===== src/rtl/multicycle_control_unit_if.sv =====
// Control/datapath bundle for the multicycle control unit: instruction-register opcode and
// memory handshake in, datapath strobes, selects and status out.
interface multicycle_control_unit_if #(
    parameter int unsigned OPCODE_W = 6,
    parameter int unsigned ALUOP_W  = 3,
    parameter int unsigned CNT_W    = 16
);
    logic [OPCODE_W-1:0] opcode;
    logic                mem_ready;
    logic                pc_write;
    logic                pc_write_cond;
    logic                ir_write;
    logic                i_or_d;
    logic                mem_read;
    logic                mem_write;
    logic                mem_to_reg;
    logic                reg_dst;
    logic                reg_write;
    logic                alu_src_a;
    logic [1:0]          alu_src_b;
    logic [1:0]          pc_source;
    logic [ALUOP_W-1:0]  alu_op;
    logic [3:0]          state;
    logic                illegal_op;
    logic                instr_done;
    logic [CNT_W-1:0]    instr_count;

    modport master (
        input  opcode, mem_ready,
        output pc_write, pc_write_cond, ir_write, i_or_d, mem_read, mem_write, mem_to_reg,
               reg_dst, reg_write, alu_src_a, alu_src_b, pc_source, alu_op, state,
               illegal_op, instr_done, instr_count
    );

    modport slave (
        output opcode, mem_ready,
        input  pc_write, pc_write_cond, ir_write, i_or_d, mem_read, mem_write, mem_to_reg,
               reg_dst, reg_write, alu_src_a, alu_src_b, pc_source, alu_op, state,
               illegal_op, instr_done, instr_count
    );
endinterface


===== src/rtl/multicycle_control_unit.sv =====
// Multicycle MIPS control FSM: fetch/decode/execute/memory/write-back sequencing with
// memory-ready stalls, retired-instruction counter and illegal-opcode flag.
module multicycle_control_unit #(
    parameter int unsigned         OPCODE_W    = 6,
    parameter int unsigned         ALUOP_W     = 3,
    parameter int unsigned         CNT_W       = 16,
    parameter logic [OPCODE_W-1:0] OP_RTYPE    = 6'b000000,
    parameter logic [OPCODE_W-1:0] OP_ADDI     = 6'b000001,
    parameter logic [OPCODE_W-1:0] OP_LW       = 6'b000100,
    parameter logic [OPCODE_W-1:0] OP_SW       = 6'b000101,
    parameter logic [OPCODE_W-1:0] OP_BEQ      = 6'b000110,
    parameter logic [OPCODE_W-1:0] OP_IALU_LO  = 6'b000010,
    parameter logic [OPCODE_W-1:0] OP_IALU_HI  = 6'b000011,
    parameter logic [ALUOP_W-1:0]  ALUOP_RTYPE = 3'b000,
    parameter logic [ALUOP_W-1:0]  ALUOP_ADDI  = 3'b010,
    parameter logic [ALUOP_W-1:0]  ALUOP_SUB   = 3'b001,
    parameter logic [ALUOP_W-1:0]  ALUOP_ADD   = 3'b011
) (
    input logic                      clk,
    input logic                      rst_n,
    multicycle_control_unit_if.master bus
);

    typedef enum logic [3:0] {
        StIdle    = 4'd0,
        StFetch   = 4'd1,
        StDecode  = 4'd2,
        StMemAddr = 4'd3,
        StMemRd   = 4'd4,
        StMemWb   = 4'd5,
        StMemWr   = 4'd6,
        StExec    = 4'd7,
        StAluWb   = 4'd8,
        StBranch  = 4'd9
    } state_e;

    typedef struct packed {
        logic               pc_write_cond;
        logic               i_or_d;
        logic               mem_read;
        logic               mem_write;
        logic               mem_to_reg;
        logic               reg_dst;
        logic               reg_write;
        logic               alu_src_a;
        logic [1:0]         alu_src_b;
        logic [1:0]         pc_source;
        logic [ALUOP_W-1:0] alu_op;
        logic               done;
    } ctrl_t;

    state_e           state_q, state_d;
    ctrl_t            ctrl_q, ctrl_d;
    logic [CNT_W-1:0] instr_count_q;

    logic is_rtype, is_mem, is_alu, is_beq, is_legal, instr_done;

    assign is_rtype = (bus.opcode == OP_RTYPE);
    assign is_mem   = (bus.opcode == OP_LW) || (bus.opcode == OP_SW);
    assign is_alu   = is_rtype || (bus.opcode == OP_ADDI) ||
                      ((bus.opcode >= OP_IALU_LO) && (bus.opcode <= OP_IALU_HI));
    assign is_beq   = (bus.opcode == OP_BEQ);
    assign is_legal = is_mem || is_alu || is_beq;

    always_comb begin
        state_d = state_q;
        unique case (state_q)
            StIdle:    state_d = StFetch;
            StFetch:   state_d = bus.mem_ready ? StDecode : StFetch;
            StDecode: begin
                if (is_mem)      state_d = StMemAddr;
                else if (is_alu) state_d = StExec;
                else if (is_beq) state_d = StBranch;
                else             state_d = StFetch;
            end
            StMemAddr: state_d = (bus.opcode == OP_LW) ? StMemRd : StMemWr;
            StMemRd:   state_d = bus.mem_ready ? StMemWb : StMemRd;
            StMemWb:   state_d = StFetch;
            StMemWr:   state_d = bus.mem_ready ? StFetch : StMemWr;
            StExec:    state_d = StAluWb;
            StAluWb:   state_d = StFetch;
            StBranch:  state_d = StFetch;
            default:   state_d = StIdle;
        endcase
    end

    // Moore outputs are decoded from the next state so they come straight out of flops;
    // the opcode is already valid whenever state_d depends on it.
    always_comb begin
        ctrl_d        = '0;
        ctrl_d.alu_op = ALUOP_ADD;
        unique case (state_d)
            StIdle:    ctrl_d.alu_op = '0;
            StFetch: begin
                ctrl_d.mem_read  = 1'b1;
                ctrl_d.alu_src_b = 2'b01;
            end
            StDecode:  ctrl_d.alu_src_b = 2'b11;
            StMemAddr: begin
                ctrl_d.alu_src_a = 1'b1;
                ctrl_d.alu_src_b = 2'b10;
            end
            StMemRd: begin
                ctrl_d.mem_read = 1'b1;
                ctrl_d.i_or_d   = 1'b1;
            end
            StMemWb: begin
                ctrl_d.reg_write  = 1'b1;
                ctrl_d.mem_to_reg = 1'b1;
                ctrl_d.done       = 1'b1;
            end
            StMemWr: begin
                ctrl_d.mem_write = 1'b1;
                ctrl_d.i_or_d    = 1'b1;
            end
            StExec: begin
                ctrl_d.alu_src_a = 1'b1;
                ctrl_d.alu_src_b = is_rtype ? 2'b00 : 2'b10;
                if (is_rtype)                     ctrl_d.alu_op = ALUOP_RTYPE;
                else if (bus.opcode == OP_ADDI)   ctrl_d.alu_op = ALUOP_ADDI;
                else                              ctrl_d.alu_op = ALUOP_ADD;
            end
            StAluWb: begin
                ctrl_d.reg_write = 1'b1;
                ctrl_d.reg_dst   = is_rtype;
                ctrl_d.done      = 1'b1;
            end
            StBranch: begin
                ctrl_d.alu_src_a     = 1'b1;
                ctrl_d.alu_op        = ALUOP_SUB;
                ctrl_d.pc_write_cond = 1'b1;
                ctrl_d.pc_source     = 2'b01;
                ctrl_d.done          = 1'b1;
            end
            default: ctrl_d.alu_op = '0;
        endcase
    end

    // SW retires on its memory-ready cycle, so that completion cannot be registered early.
    assign instr_done = ctrl_q.done || ((state_q == StMemWr) && bus.mem_ready);

    always_ff @(posedge clk or negedge rst_n) begin
        if (!rst_n) begin
            state_q       <= StIdle;
            ctrl_q        <= '0;
            instr_count_q <= '0;
        end else begin
            state_q <= state_d;
            ctrl_q  <= ctrl_d;
            if (instr_done) instr_count_q <= instr_count_q + CNT_W'(1);
        end
    end

    assign bus.pc_write      = (state_q == StFetch) && bus.mem_ready;
    assign bus.ir_write      = (state_q == StFetch) && bus.mem_ready;
    assign bus.pc_write_cond = ctrl_q.pc_write_cond;
    assign bus.i_or_d        = ctrl_q.i_or_d;
    assign bus.mem_read      = ctrl_q.mem_read;
    assign bus.mem_write     = ctrl_q.mem_write;
    assign bus.mem_to_reg    = ctrl_q.mem_to_reg;
    assign bus.reg_dst       = ctrl_q.reg_dst;
    assign bus.reg_write     = ctrl_q.reg_write;
    assign bus.alu_src_a     = ctrl_q.alu_src_a;
    assign bus.alu_src_b     = ctrl_q.alu_src_b;
    assign bus.pc_source     = ctrl_q.pc_source;
    assign bus.alu_op        = ctrl_q.alu_op;
    assign bus.state         = state_q;
    assign bus.illegal_op    = (state_q == StDecode) && !is_legal;
    assign bus.instr_done    = instr_done;
    assign bus.instr_count   = instr_count_q;

endmodule

===== src/flat_wrapper.sv =====
// flat-port wrapper written by rule: the top's interface ports become plain ports
module multicycle_control_unit_flat 
#(
    parameter int unsigned         OPCODE_W    = 6,
    parameter int unsigned         ALUOP_W     = 3,
    parameter int unsigned         CNT_W       = 16,
    parameter logic [OPCODE_W-1:0] OP_RTYPE    = 6'b000000,
    parameter logic [OPCODE_W-1:0] OP_ADDI     = 6'b000001,
    parameter logic [OPCODE_W-1:0] OP_LW       = 6'b000100,
    parameter logic [OPCODE_W-1:0] OP_SW       = 6'b000101,
    parameter logic [OPCODE_W-1:0] OP_BEQ      = 6'b000110,
    parameter logic [OPCODE_W-1:0] OP_IALU_LO  = 6'b000010,
    parameter logic [OPCODE_W-1:0] OP_IALU_HI  = 6'b000011,
    parameter logic [ALUOP_W-1:0]  ALUOP_RTYPE = 3'b000,
    parameter logic [ALUOP_W-1:0]  ALUOP_ADDI  = 3'b010,
    parameter logic [ALUOP_W-1:0]  ALUOP_SUB   = 3'b001,
    parameter logic [ALUOP_W-1:0]  ALUOP_ADD   = 3'b011
)
  (clk, rst_n, bus_opcode, bus_mem_ready, bus_pc_write, bus_pc_write_cond, bus_ir_write, bus_i_or_d, bus_mem_read, bus_mem_write, bus_mem_to_reg, bus_reg_dst, bus_reg_write, bus_alu_src_a, bus_alu_src_b, bus_pc_source, bus_alu_op, bus_state, bus_illegal_op, bus_instr_done, bus_instr_count);
  multicycle_control_unit_if #(.OPCODE_W(OPCODE_W), .ALUOP_W(ALUOP_W), .CNT_W(CNT_W)) bus_i ();
  input logic clk;
  input logic rst_n;
  input wire logic [$bits(bus_i.opcode)-1:0] bus_opcode;
  input wire logic [$bits(bus_i.mem_ready)-1:0] bus_mem_ready;
  output wire logic [$bits(bus_i.pc_write)-1:0] bus_pc_write;
  output wire logic [$bits(bus_i.pc_write_cond)-1:0] bus_pc_write_cond;
  output wire logic [$bits(bus_i.ir_write)-1:0] bus_ir_write;
  output wire logic [$bits(bus_i.i_or_d)-1:0] bus_i_or_d;
  output wire logic [$bits(bus_i.mem_read)-1:0] bus_mem_read;
  output wire logic [$bits(bus_i.mem_write)-1:0] bus_mem_write;
  output wire logic [$bits(bus_i.mem_to_reg)-1:0] bus_mem_to_reg;
  output wire logic [$bits(bus_i.reg_dst)-1:0] bus_reg_dst;
  output wire logic [$bits(bus_i.reg_write)-1:0] bus_reg_write;
  output wire logic [$bits(bus_i.alu_src_a)-1:0] bus_alu_src_a;
  output wire logic [$bits(bus_i.alu_src_b)-1:0] bus_alu_src_b;
  output wire logic [$bits(bus_i.pc_source)-1:0] bus_pc_source;
  output wire logic [$bits(bus_i.alu_op)-1:0] bus_alu_op;
  output wire logic [$bits(bus_i.state)-1:0] bus_state;
  output wire logic [$bits(bus_i.illegal_op)-1:0] bus_illegal_op;
  output wire logic [$bits(bus_i.instr_done)-1:0] bus_instr_done;
  output wire logic [$bits(bus_i.instr_count)-1:0] bus_instr_count;
  assign bus_i.opcode = bus_opcode;
  assign bus_i.mem_ready = bus_mem_ready;
  assign bus_pc_write = bus_i.pc_write;
  assign bus_pc_write_cond = bus_i.pc_write_cond;
  assign bus_ir_write = bus_i.ir_write;
  assign bus_i_or_d = bus_i.i_or_d;
  assign bus_mem_read = bus_i.mem_read;
  assign bus_mem_write = bus_i.mem_write;
  assign bus_mem_to_reg = bus_i.mem_to_reg;
  assign bus_reg_dst = bus_i.reg_dst;
  assign bus_reg_write = bus_i.reg_write;
  assign bus_alu_src_a = bus_i.alu_src_a;
  assign bus_alu_src_b = bus_i.alu_src_b;
  assign bus_pc_source = bus_i.pc_source;
  assign bus_alu_op = bus_i.alu_op;
  assign bus_state = bus_i.state;
  assign bus_illegal_op = bus_i.illegal_op;
  assign bus_instr_done = bus_i.instr_done;
  assign bus_instr_count = bus_i.instr_count;
  multicycle_control_unit #(.OPCODE_W(OPCODE_W), .ALUOP_W(ALUOP_W), .CNT_W(CNT_W), .OP_RTYPE(OP_RTYPE), .OP_ADDI(OP_ADDI), .OP_LW(OP_LW), .OP_SW(OP_SW), .OP_BEQ(OP_BEQ), .OP_IALU_LO(OP_IALU_LO), .OP_IALU_HI(OP_IALU_HI), .ALUOP_RTYPE(ALUOP_RTYPE), .ALUOP_ADDI(ALUOP_ADDI), .ALUOP_SUB(ALUOP_SUB), .ALUOP_ADD(ALUOP_ADD)) u_core (.clk(clk), .rst_n(rst_n), .bus(bus_i));
endmodule

===== config.mk =====
export PLATFORM = asap7
export DESIGN_NAME = multicycle_control_unit_flat
export DESIGN_NICKNAME = d
export VERILOG_FILES = /design/src/rtl/multicycle_control_unit_if.sv /design/src/rtl/multicycle_control_unit.sv /design/src/flat_wrapper.sv
export SDC_FILE = /design/constraint.sdc
export NUM_CORES = 1
export LEC_CHECK = 0
export BUFFER_PORTS_ARGS = -buffer_cell BUFx4_ASAP7_75t_R
export CAP_MARGIN = 25
export CORE_ASPECT_RATIO = 2
export CORE_MARGIN = 0.75
export CORE_UTILIZATION = 58
export CORNER = WC
export DETAILED_ROUTE_END_ITERATION = 16
export HOLD_SLACK_MARGIN = 10.0
export PLACE_DENSITY = 0.86
export SLEW_MARGIN = 20
export SYNTH_ARGS = -nofsm -noshare
export SYNTH_HDL_FRONTEND = slang
export SYNTH_SLANG_ARGS = --single-unit

===== constraint.sdc =====
# times in ps, capacitances in fF
create_clock -name clk -period 950 [get_ports clk]
set_input_delay 190 -clock clk [delete_from_list [all_inputs] [get_ports clk]]
set_output_delay 190 -clock clk [all_outputs]
set_load 0.5 [all_outputs]

===== asap7_excerpts/config.mk =====
# Some lines of asap7/config.mk
# The design's config.mk overrides what is set with ?=.
export DONT_USE_CELLS          = *x1p*_ASAP7* *xp*_ASAP7*
export DONT_USE_CELLS          += SDF* ICG*
export IO_PLACER_H             ?= M4
export IO_PLACER_V             ?= M5
export PLACE_DENSITY ?= 0.60
export MIN_ROUTING_LAYER       ?= M2
export MIN_CLK_ROUTING_LAYER   ?= M4
export MAX_ROUTING_LAYER       ?= M7

===== asap7_excerpts/tech.lef =====
# Some lines of asap7/lef/asap7_tech_1x_201209.lef
LAYER M2
  TYPE ROUTING ;
  DIRECTION HORIZONTAL ;
  WIDTH 0.018 ;
  PITCH 0.045 0.036 ;
END M2
LAYER M3
  TYPE ROUTING ;
  DIRECTION VERTICAL ;
  PITCH 0.036 ;
  WIDTH 0.018 ;
END M3
LAYER M4
  TYPE ROUTING ;
  DIRECTION HORIZONTAL ;
  PITCH 0.048 ;
  WIDTH 0.024 ;
END M4
LAYER M5
  TYPE ROUTING ;
  DIRECTION VERTICAL ;
  PITCH 0.048 ;
  WIDTH 0.024 ;
END M5
LAYER M6
  TYPE ROUTING ;
  DIRECTION HORIZONTAL ;
  PITCH 0.064 ;
  WIDTH 0.032 ;
END M6
LAYER M7
  TYPE ROUTING ;
  DIRECTION VERTICAL ;
  PITCH 0.064 ;
  WIDTH 0.032 ;
  TYPE ROUTING ;
  DIRECTION VERTICAL ;
END M7
# Some lines of asap7/lef/asap7sc7p5t_28_R_1x_220121a.lef
SITE asap7sc7p5t
  CLASS CORE ;
  SIZE 0.054 BY 0.270 ;
END asap7sc7p5t

===== asap7_excerpts/setRC.tcl =====
# Some lines of asap7/setRC.tcl
# kohm/um and fF/um, for estimates until the routed wires are extracted.
set_layer_rc -layer M2 -resistance 4.62311E-02 -capacitance 1.84542E-01
set_layer_rc -layer M3 -resistance 3.63251E-02 -capacitance 1.53955E-01
set_layer_rc -layer M4 -resistance 2.03083E-02 -capacitance 1.89434E-01
set_layer_rc -layer M5 -resistance 1.93005E-02 -capacitance 1.71593E-01
set_layer_rc -layer M6 -resistance 1.18619E-02 -capacitance 1.76146E-01
set_layer_rc -layer M7 -resistance 1.25311E-02 -capacitance 1.47030E-01
set_wire_rc -signal -resistance 3.23151E-02 -capacitance 1.73323E-01
set_wire_rc -clock -resistance 5.13971E-02 -capacitance 1.44549E-01

===== asap7_excerpts/cells.lib =====
/* Excerpt of the cell library that the flow read, with its values unchanged. It holds, for a
   selection of cell families, the type with the most instances after synthesis. It also covers part
   of the worst setup path after layout. Delay tables are given for some arcs of that path, cut to
   the rows and columns near its slews and loads. Units and nominal conditions, the same in each
   file, are given once. Everything else is left out. */
/* asap7/lib/NLDM/asap7sc7p5t_INVBUF_RVT_SS_nldm_220122.lib.gz */
library (asap7sc7p5t_INVBUF_RVT_SS_nldm_211120) {
  delay_model : table_lookup;
  capacitive_load_unit (1,ff);
  leakage_power_unit : "1pW";
  time_unit : "1ps";
  voltage_unit : "1V";
  nom_temperature : 100;
  nom_voltage : 0.63;
  operating_conditions (PVT_0P63V_100C) {
    process : 1;
    temperature : 100;
    voltage : 0.63;
  }
  lu_table_template (delay_template_7x7_x1) {
    variable_1 : input_net_transition;
    variable_2 : total_output_net_capacitance;
  }
  cell (BUFx4_ASAP7_75t_R) {
    area : 0.10206;
    pin (Y) {
      direction : output;
      function : "A";
      max_capacitance : 184.32;
      timing () {
        related_pin : "A";
        timing_sense : positive_unate;
        timing_type : combinational;
        cell_fall (delay_template_7x7_x1) {
          index_1 ("40, 80");
          index_2 ("2.88, 5.76");
          values ( \
            "52.3152, 57.8161", \
            "66.2139, 71.813" \
          );
        }
      }
    }
    pin (A) {
      direction : input;
      capacitance : 0.511385;
      rise_capacitance : 0.511385;
      fall_capacitance : 0.510635;
    }
  }
  cell (INVx1_ASAP7_75t_R) {
    area : 0.04374;
    leakage_power () {
      value : 707.158;
    }
    pin (Y) {
      direction : output;
      function : "!A";
      max_capacitance : 46.08;
    }
    pin (A) {
      direction : input;
      capacitance : 0.578766;
      rise_capacitance : 0.578766;
      fall_capacitance : 0.578112;
    }
  }
}
/* asap7/lib/NLDM/asap7sc7p5t_SEQ_RVT_SS_nldm_220123.lib */
library (asap7sc7p5t_SEQ_RVT_SS_nldm_220123) {
  lu_table_template (delay_template_7x7) {
    variable_1 : input_net_transition;
    variable_2 : total_output_net_capacitance;
  }
  cell (DFFASRHQNx1_ASAP7_75t_R) {
    area : 0.37908;
    leakage_power () {
      value : 4004.39;
    }
    pin (QN) {
      direction : output;
      function : "IQN";
      max_capacitance : 46.08;
      timing () {
        related_pin : "CLK";
        timing_sense : non_unate;
        timing_type : rising_edge;
        cell_fall (delay_template_7x7) {
          index_1 ("40, 80");
          index_2 ("2.88, 5.76, 11.52");
          values ( \
            "116.347, 136.878, 169.595", \
            "127.4, 147.952, 180.674" \
          );
        }
      }
    }
    pin (CLK) {
      direction : input;
      capacitance : 0.433982;
      rise_capacitance : 0.433982;
      fall_capacitance : 0.433396;
    }
    pin (D) {
      direction : input;
      capacitance : 0.527811;
      rise_capacitance : 0.527811;
      fall_capacitance : 0.521693;
    }
    pin (RESETN) {
      direction : input;
      capacitance : 0.704025;
      rise_capacitance : 0.704025;
      fall_capacitance : 0.701066;
    }
    pin (SETN) {
      direction : input;
      capacitance : 1.02641;
      rise_capacitance : 1.02641;
      fall_capacitance : 1.0259;
    }
    ff (IQN,IQNN) {
      clear : "!SETN";
      clocked_on : "CLK";
      next_state : "!D";
      preset : "!RESETN";
    }
  }
}
/* asap7/lib/NLDM/asap7sc7p5t_SIMPLE_RVT_SS_nldm_211120.lib.gz */
library (asap7sc7p5t_SIMPLE_RVT_SS_nldm_211120) {
  lu_table_template (delay_template_7x7_x1) {
    variable_1 : input_net_transition;
    variable_2 : total_output_net_capacitance;
  }
  cell (NAND2x1_ASAP7_75t_R) {
    area : 0.08748;
    pin (Y) {
      direction : output;
      function : "(!A) + (!B)";
      max_capacitance : 46.08;
      timing () {
        related_pin : "A";
        timing_sense : negative_unate;
        timing_type : combinational;
        cell_rise (delay_template_7x7_x1) {
          index_1 ("80, 160");
          index_2 ("1.44, 2.88, 5.76");
          values ( \
            "44.0199, 56.3233, 75.6876", \
            "59.9014, 76.6312, 102.907" \
          );
        }
      }
    }
    pin (A) {
      direction : input;
      capacitance : 0.924899;
      rise_capacitance : 0.924899;
      fall_capacitance : 0.89242;
    }
    pin (B) {
      direction : input;
      capacitance : 0.924444;
      rise_capacitance : 0.924352;
      fall_capacitance : 0.924444;
    }
  }
  cell (NOR2x1_ASAP7_75t_R) {
    area : 0.08748;
    pin (Y) {
      direction : output;
      function : "(!A * !B)";
      max_capacitance : 46.08;
      timing () {
        related_pin : "B";
        timing_sense : negative_unate;
        timing_type : combinational;
        cell_fall (delay_template_7x7_x1) {
          index_1 ("20, 40");
          index_2 ("0.72, 1.44, 2.88");
          values ( \
            "15.4593, 19.281, 26.4083", \
            "20.5977, 25.8017, 33.9297" \
          );
        }
      }
    }
    pin (A) {
      direction : input;
      capacitance : 0.940205;
      rise_capacitance : 0.913092;
      fall_capacitance : 0.940205;
    }
    pin (B) {
      direction : input;
      capacitance : 0.955654;
      rise_capacitance : 0.955654;
      fall_capacitance : 0.953931;
    }
  }
  cell (OR2x2_ASAP7_75t_R) {
    area : 0.08748;
    pin (Y) {
      direction : output;
      function : "(A) + (B)";
      max_capacitance : 92.16;
      timing () {
        related_pin : "B";
        timing_sense : positive_unate;
        timing_type : combinational;
        cell_rise (delay_template_7x7_x1) {
          index_1 ("40, 80, 160");
          index_2 ("1.44, 2.88, 5.76");
          values ( \
            "37.8395, 43.1584, 52.8576", \
            "48.3695, 53.9155, 63.707", \
            "63.1556, 69.0003, 79.1139" \
          );
        }
      }
    }
    pin (A) {
      direction : input;
      capacitance : 0.473034;
      rise_capacitance : 0.464643;
      fall_capacitance : 0.473034;
    }
    pin (B) {
      direction : input;
      capacitance : 0.486821;
      rise_capacitance : 0.486821;
      fall_capacitance : 0.485815;
    }
  }
  cell (OR4x1_ASAP7_75t_R) {
    area : 0.10206;
    leakage_power () {
      value : 1032.95;
    }
    pin (Y) {
      direction : output;
      function : "(A) + (B) + (C) + (D)";
      max_capacitance : 46.08;
    }
    pin (A) {
      direction : input;
      capacitance : 0.553988;
      rise_capacitance : 0.553988;
      fall_capacitance : 0.55117;
    }
    pin (B) {
      direction : input;
      capacitance : 0.50988;
      rise_capacitance : 0.503481;
      fall_capacitance : 0.50988;
    }
    pin (C) {
      direction : input;
      capacitance : 0.505853;
      rise_capacitance : 0.497947;
      fall_capacitance : 0.505853;
    }
    pin (D) {
      direction : input;
      capacitance : 0.524946;
      rise_capacitance : 0.515291;
      fall_capacitance : 0.524946;
    }
  }
}

Word level (Yosys, flattened, before mapping)
Cells that the tools add are included.
- word-level logic and storage cells: 82
- bits in registers: 35
- input bits: 9
- output and inout port bits: 39
- $add $sub $neg: 1
- order comparisons: 2
- mux-type cells: 23
- reduce and logical (&&, ||, !) cells: 20
- equality and inequality tests: 22
- operator list (kind ; count):
    equality test 4 x 3 -> 1 bit (second input constant) ; 8
    case mux 4 bit (7 select lines) ; 1
    equality test 6 x 3 -> 1 bit (second input constant) ; 3
    adder 16 x 1 -> 16 bit (second input constant) ; 1
    equality test 4 x 2 -> 1 bit (second input constant) ; 4
    equality test 4 bit (second input constant) ; 4
    2-to-1 mux 1 bit ; 12
    2-to-1 mux 4 bit ; 3
    case mux 3 bit (3 select lines) ; 1
    equality test 4 x 1 -> 1 bit (second input constant) ; 2
    2-to-1 mux 2 bit ; 4
    case mux 2 bit (4 select lines) ; 1
    OR reduction 7 bit ; 1
    equality test 6 x 1 -> 1 bit (second input constant) ; 1
    greater-or-equal comparator 6 x 2 -> 1 bit (second input constant) ; 1
    <= comparator 6 x 2 -> 1 bit (second input constant) ; 1
    zero test 6 bit ; 1
    logical OR 1 bit ; 6
    OR reduction 2 bit ; 3
    OR reduction 3 bit ; 2
    logical AND 1 bit ; 4
    zero test 4 bit ; 1
    OR reduction 4 bit ; 1
    2-to-1 mux 3 bit ; 1
    zero test 1 bit ; 1

Longest topological paths before layout
- word-level depth: 9
- gate-level depth with buffers: 7
- depth with buffers taken out: 6

Worst setup path after synthesis
No wires, ideal clock.
- kind: input-to-reg
- start point: input bus_opcode[3]
- end point: register u_core.ctrl_q (netlist bit u_core.bus.alu_op[0])
- library setup time: 14.2 ps
- setup slack: 451.8 ps
- buffers on the path: 0
- arrival: 484.0 ps
- cell stages on the path: 5
- cell sequence: OR4x1 -> OR4x1 -> OA211x2 -> AND3x2 -> OR4x2
- RTL lines (item ; RTL line ; RTL):
    start: declaration ; flat_wrapper.sv:23 ; input wire logic [$bits(bus_i.opcode)-1:0] bus_opcode;
    end signal: assignment ; multicycle_control_unit.sv:149 ; ctrl_q <= ctrl_d;
    end: declaration ; multicycle_control_unit.sv:53 ; ctrl_t ctrl_q, ctrl_d;

Worst setup path in the final report
- start point: register u_core.state_q[2] (netlist: u_core.bus.state[2])
- end point: output bus_ir_write
- cells in the longest elaborated chain, start to end: 2
- RTL lines (item ; RTL line ; RTL):
    start: declaration ; multicycle_control_unit.sv:52 ; state_e state_q, state_d;
    start signal: assignment ; multicycle_control_unit.sv:144 ; state_q <= StIdle;
    start signal: assignment ; multicycle_control_unit.sv:148 ; state_q <= state_d;
    equality test 4 x 1 -> 1 bit ; multicycle_control_unit.sv:155 ; assign bus.ir_write = (state_q == StFetch) && bus.mem_ready;
    logical AND 1 bit ; multicycle_control_unit.sv:155 ;
    end: declaration ; flat_wrapper.sv:27 ; output wire logic [$bits(bus_i.ir_write)-1:0] bus_ir_write;
No other way between the ends.

The excerpt's cells in the synthesized netlist
- cells by type (cell type ; count ; area of all instances (sq um)):
    INVx1 ; 41 ; 1.793
    DFFASRHQNx1 ; 33 ; 12.510
    OR4x1 ; 13 ; 1.327
    NAND2x1 ; 7 ; 0.612
    NOR2x1 ; 6 ; 0.525
    OR2x2 ; 4 ; 0.350
    other types (24) ; 72 ; 7.625
    all cells ; 176 ; 24.742

Worst setup path after layout, arc by arc
With extracted wires. A load is pins plus wire; the timer also models wire resistance, so a delay can differ from the table's value at that load.
- kind: reg-to-output
- launch clock arrival: 73.5 ps
- arcs (cell type ; pins ; edges ; input wire delay (ps) ; input slew (ps) ; output load (fF) ; cell delay (ps)):
    DFFASRHQNx1 ; CLK -> QN ; rise -> fall ; 0.0 ; 42.8 ; 6.44 ; 140.9
    NAND2x1 ; A -> Y ; fall -> rise ; 1.2 ; 96.3 ; 3.47 ; 64.5
    OR2x2 ; B -> Y ; rise -> rise ; 0.6 ; 76.7 ; 2.32 ; 50.8
    NOR2x1 ; B -> Y ; rise -> fall ; 0.2 ; 25.7 ; 2.25 ; 25.2
    BUFx4 ; A -> Y ; fall -> fall ; 0.3 ; 43.2 ; 0.67 ; 49.2
- arrival: 406.6 ps
- required time: 760.0 ps
- setup slack: 353.4 ps

==> results.txt <==
After global routing the overflow that remains totals 0. The worst-case clock skew came out at 6.66 ps. The proportion of netlist area held by the largest area contributor is 50.6%. The run finished with clean final reports.

Static timing analysis puts the maximum clock frequency at 1680 MHz. The detailed-placement wirelength estimate is 352 um. After detailed routing, the average wire length per cell comes to 1.36 um. The synthesis-to-layout area growth is 30.9%. The count of clock tree sinks came out at 33.

The remaining number of nets flagged by the antenna check after routing came out at 0. The total core area came out at 40.9 um2. The worst pin sits at a relative slew slack of 44.8%.

Measured along the y axis, the die boundary spans 10.7 um. Cells with a size suffix above 1 make up 34.1% of the layout. The detailed-router iteration count before antenna repair came out at 3. The final total power came out at 130 uW.

The combinational cell fraction of total power is 47.4%. The initial cell density of the core is 60.5%. The cell count of the worst reg-to-reg path came out at 5. At the end of routability-driven placement, the weighted congestion stood at 0.612. The clock latency on the worst-skew pair came out at 74 ps. Synthesis handed over a netlist of 176 instances.

The first global-routing pass estimated 716 um of wire. Setup repair after global routing left no endpoint under its margin. The data arrival time of the critical path is 407 ps.

The area enclosed by the die boundary came out at 65.7 um2. The synthesis-stage register bit count is 33. The biggest fanout along the worst timing path came out at 9. The largest net degree at the start of global routing came out at 34. The sort of element at the end of the critical path is an output pin. The number of vias in the routed layout is 1700. The post-CTS repair timing setup buffer count came out at 0. The largest total area in the synthesized netlist belongs to DFFASRHQNx1_ASAP7_75t_R. The number of buffers added on ports is 45. The worst hold path stage count is 2. The total I/O pin count came out at 48. The flip-flop count of the largest register, all copies and words added is 16. The internal portion of the total power is 86.3 uW.

Sequential cells account for 39.5% of the total power. The number of DRC violations after detailed routing is 0. The tightest min-delay check is of the register to register type.

The final worst setup slack is 353 ps. The number of buffers inserted during clock tree synthesis is 5. The number of failing hold endpoints at the final stage is 0. The number of gates resized after CTS was 0. The number of DRC violations after detailed-routing iteration 0 is 17. The worst setup path is of the register to output pin kind. The total of max-cap violations came out at 0.

The net switching power is 43.4 uW. The hold buffer count at CTS came out at 0. The required time reported for the critical path endpoint is 760 ps.

The final routed wirelength across all metal layers is 429 um. For this run, the post-layout net count is 258. The mean post-synth cell area is 0.141 um2.

The smallest hold slack came out at 110 ps. The worst setup path is launched from a register. For this run, the register share of the synthesized area comes to 50.6%. The worst slack at placement is 371 ps. The reported leakage power is 0.348 uW. The measured slew at the worst slew-check pin came out at 177 ps. TritonCTS built the clock tree. The die is 6.12 um wide. The mapped netlist covers 24.7 um2. The cell sitting at the root of the clock tree is a BUFx2_ASAP7_75t_R.

CTS built an H-tree with a depth of 2. The via density per instance is 5.40. The final-report max-slew violation count came out at 0. The final cell utilization of the core is 79.2%. The final critical path time including I/O delays and setup is 597 ps. In this run switching power makes up 33.4% of total power. The diode insertion count for antenna repair is 0. Leaving out fill and tap cells, the most frequent cell in the layout is BUFx4_ASAP7_75t_R.

The register clock-pin slew on the reported worst setup and hold paths is 43 ps. After layout, the worst path uses 62.8% of the clock period. The maximum buffer depth of the clock tree came out at 2. The final setup violation count is 0.

In the layout the commonest cells are BUFx4_ASAP7_75t_R (45), INVx1_ASAP7_75t_R (41), DFFASRHQNx1_ASAP7_75t_R (33), TIEHIx1_ASAP7_75t_R (33). The global routing usage summed across all routing layers is 8.91%. The power density normalized to cell area is 4020 mW/mm2.

Of the total power, the clock network draws 13.1%. Setup total negative slack on the finished layout was measured at 0 ps. In this run the core area contains 33 standard-cell rows. The number of different library cells used by synthesis comes to 30. After synthesis, the cell types taking the most area are DFFASRHQNx1_ASAP7_75t_R (51%), XNOR2x2_ASAP7_75t_R (7.8%), INVx1_ASAP7_75t_R (7.2%), OR4x1_ASAP7_75t_R (5.4%), OR3x1_ASAP7_75t_R (4.6%). The peak ir drop on the vdd network came out at 1.54 mV. The number of global-route vias before repair is 1704. For this run, the number of Yosys warnings is 1.
routing by layer:
layer | vias up | track usage (%) | routed length (um)
M7 | - | 0 | 0
M6 | 0 | 0 | 0
M5 | 0 | 5.20 | 28
M4 | 31 | 3.20 | 38
M3 | 95 | 20.2 | 249
M2 | 918 | 14.7 | 112
M1 | 656 | - | -
power groups by stage:
stage,sequential [uW],combinational (uW),clock [uW]
2_1_floorplan,49.5,44.5,0
3_3_place_gp,52.2,60.7,0
3_5_place_dp,52.3,61.5,0
4_1_cts,51.5,61.8,17.3
5_1_grt,52.2,64.9,18.1
6_report,51.4,61.6,17.0
metrics by stage:
stage | cells | area [um2]
6_report | 315 | 32.4
5_1_grt | 315 | 32.4
4_1_cts | 315 | 32.4
3_5_place_dp | 308 | 31.8
3_3_place_gp | 308 | 31.8
2_1_floorplan | 209 | 26.2
cells in the mapped netlist (all sizes together):
library cell / instances
OA211: 1
OR2: 4
XNOR2: 13
AOI21: 1
AO21: 6
BUF: 12
DFFASRHQN: 33
NOR2: 7
AOI211: 1
AND4: 2
OA222: 1
INV: 42
OR4: 15
AND3: 3
OR5: 2
OR3: 13
NAND2: 7
TIEHI: 1
OAI21: 3
AND2: 5
OA21: 3
TIELO: 1
final timing paths:
kind / from / endpoint / slack (ps)
worst max-delay path: u_core.bus.state[2]$_DFF_PN0_ / bus_ir_write / 353
worst min-delay path: u_core.bus.instr_count[12]$_DFFE_PN0P_ / u_core.bus.instr_count[12]$_DFFE_PN0P_ / 110
worst max register to register: u_core.bus.state[0]$_DFF_PN0_ / u_core.bus.instr_count[15]$_DFFE_PN0P_ / 456
worst min register to register: u_core.bus.instr_count[12]$_DFFE_PN0P_ / u_core.bus.instr_count[12]$_DFFE_PN0P_ / 110
max in group asynchronous: rst_n / u_core.bus.instr_count[2]$_DFFE_PN0P_ / 779
min in group asynchronous: rst_n / u_core.bus.pc_source[0]$_DFF_PN0_ / 127
cell families after synthesis:
logic type | Yosys count | share of synthesized area [%]
compound gates | 16 | 7.13
xor+xnor | 13 | 8.49
buf+inv | 54 | 11.2
flops | 33 | 50.6
other cells | 2 | 0.354
simple gates | 58 | 22.3
critical path, stage by stage (launching register included):
cell	delay [ps]
DFFASRHQNx1_ASAP7_75t_R	141
NAND2x1_ASAP7_75t_R	65
OR2x2_ASAP7_75t_R	51
NOR2x1_ASAP7_75t_R	25
BUFx4_ASAP7_75t_R	49
final cells by class:
class,instances,area [um2]
Sequential cell,33,12.5
Clock buffer,7,0.612
Tie cell,35,1.53
Fill cell,203,8.50
Tap cell,66,1.92
Multi-Input combinational cell,87,9.37
Inverter,42,1.85
Timing Repair Buffer,45,4.59
(Power assumes the default switching activity.)
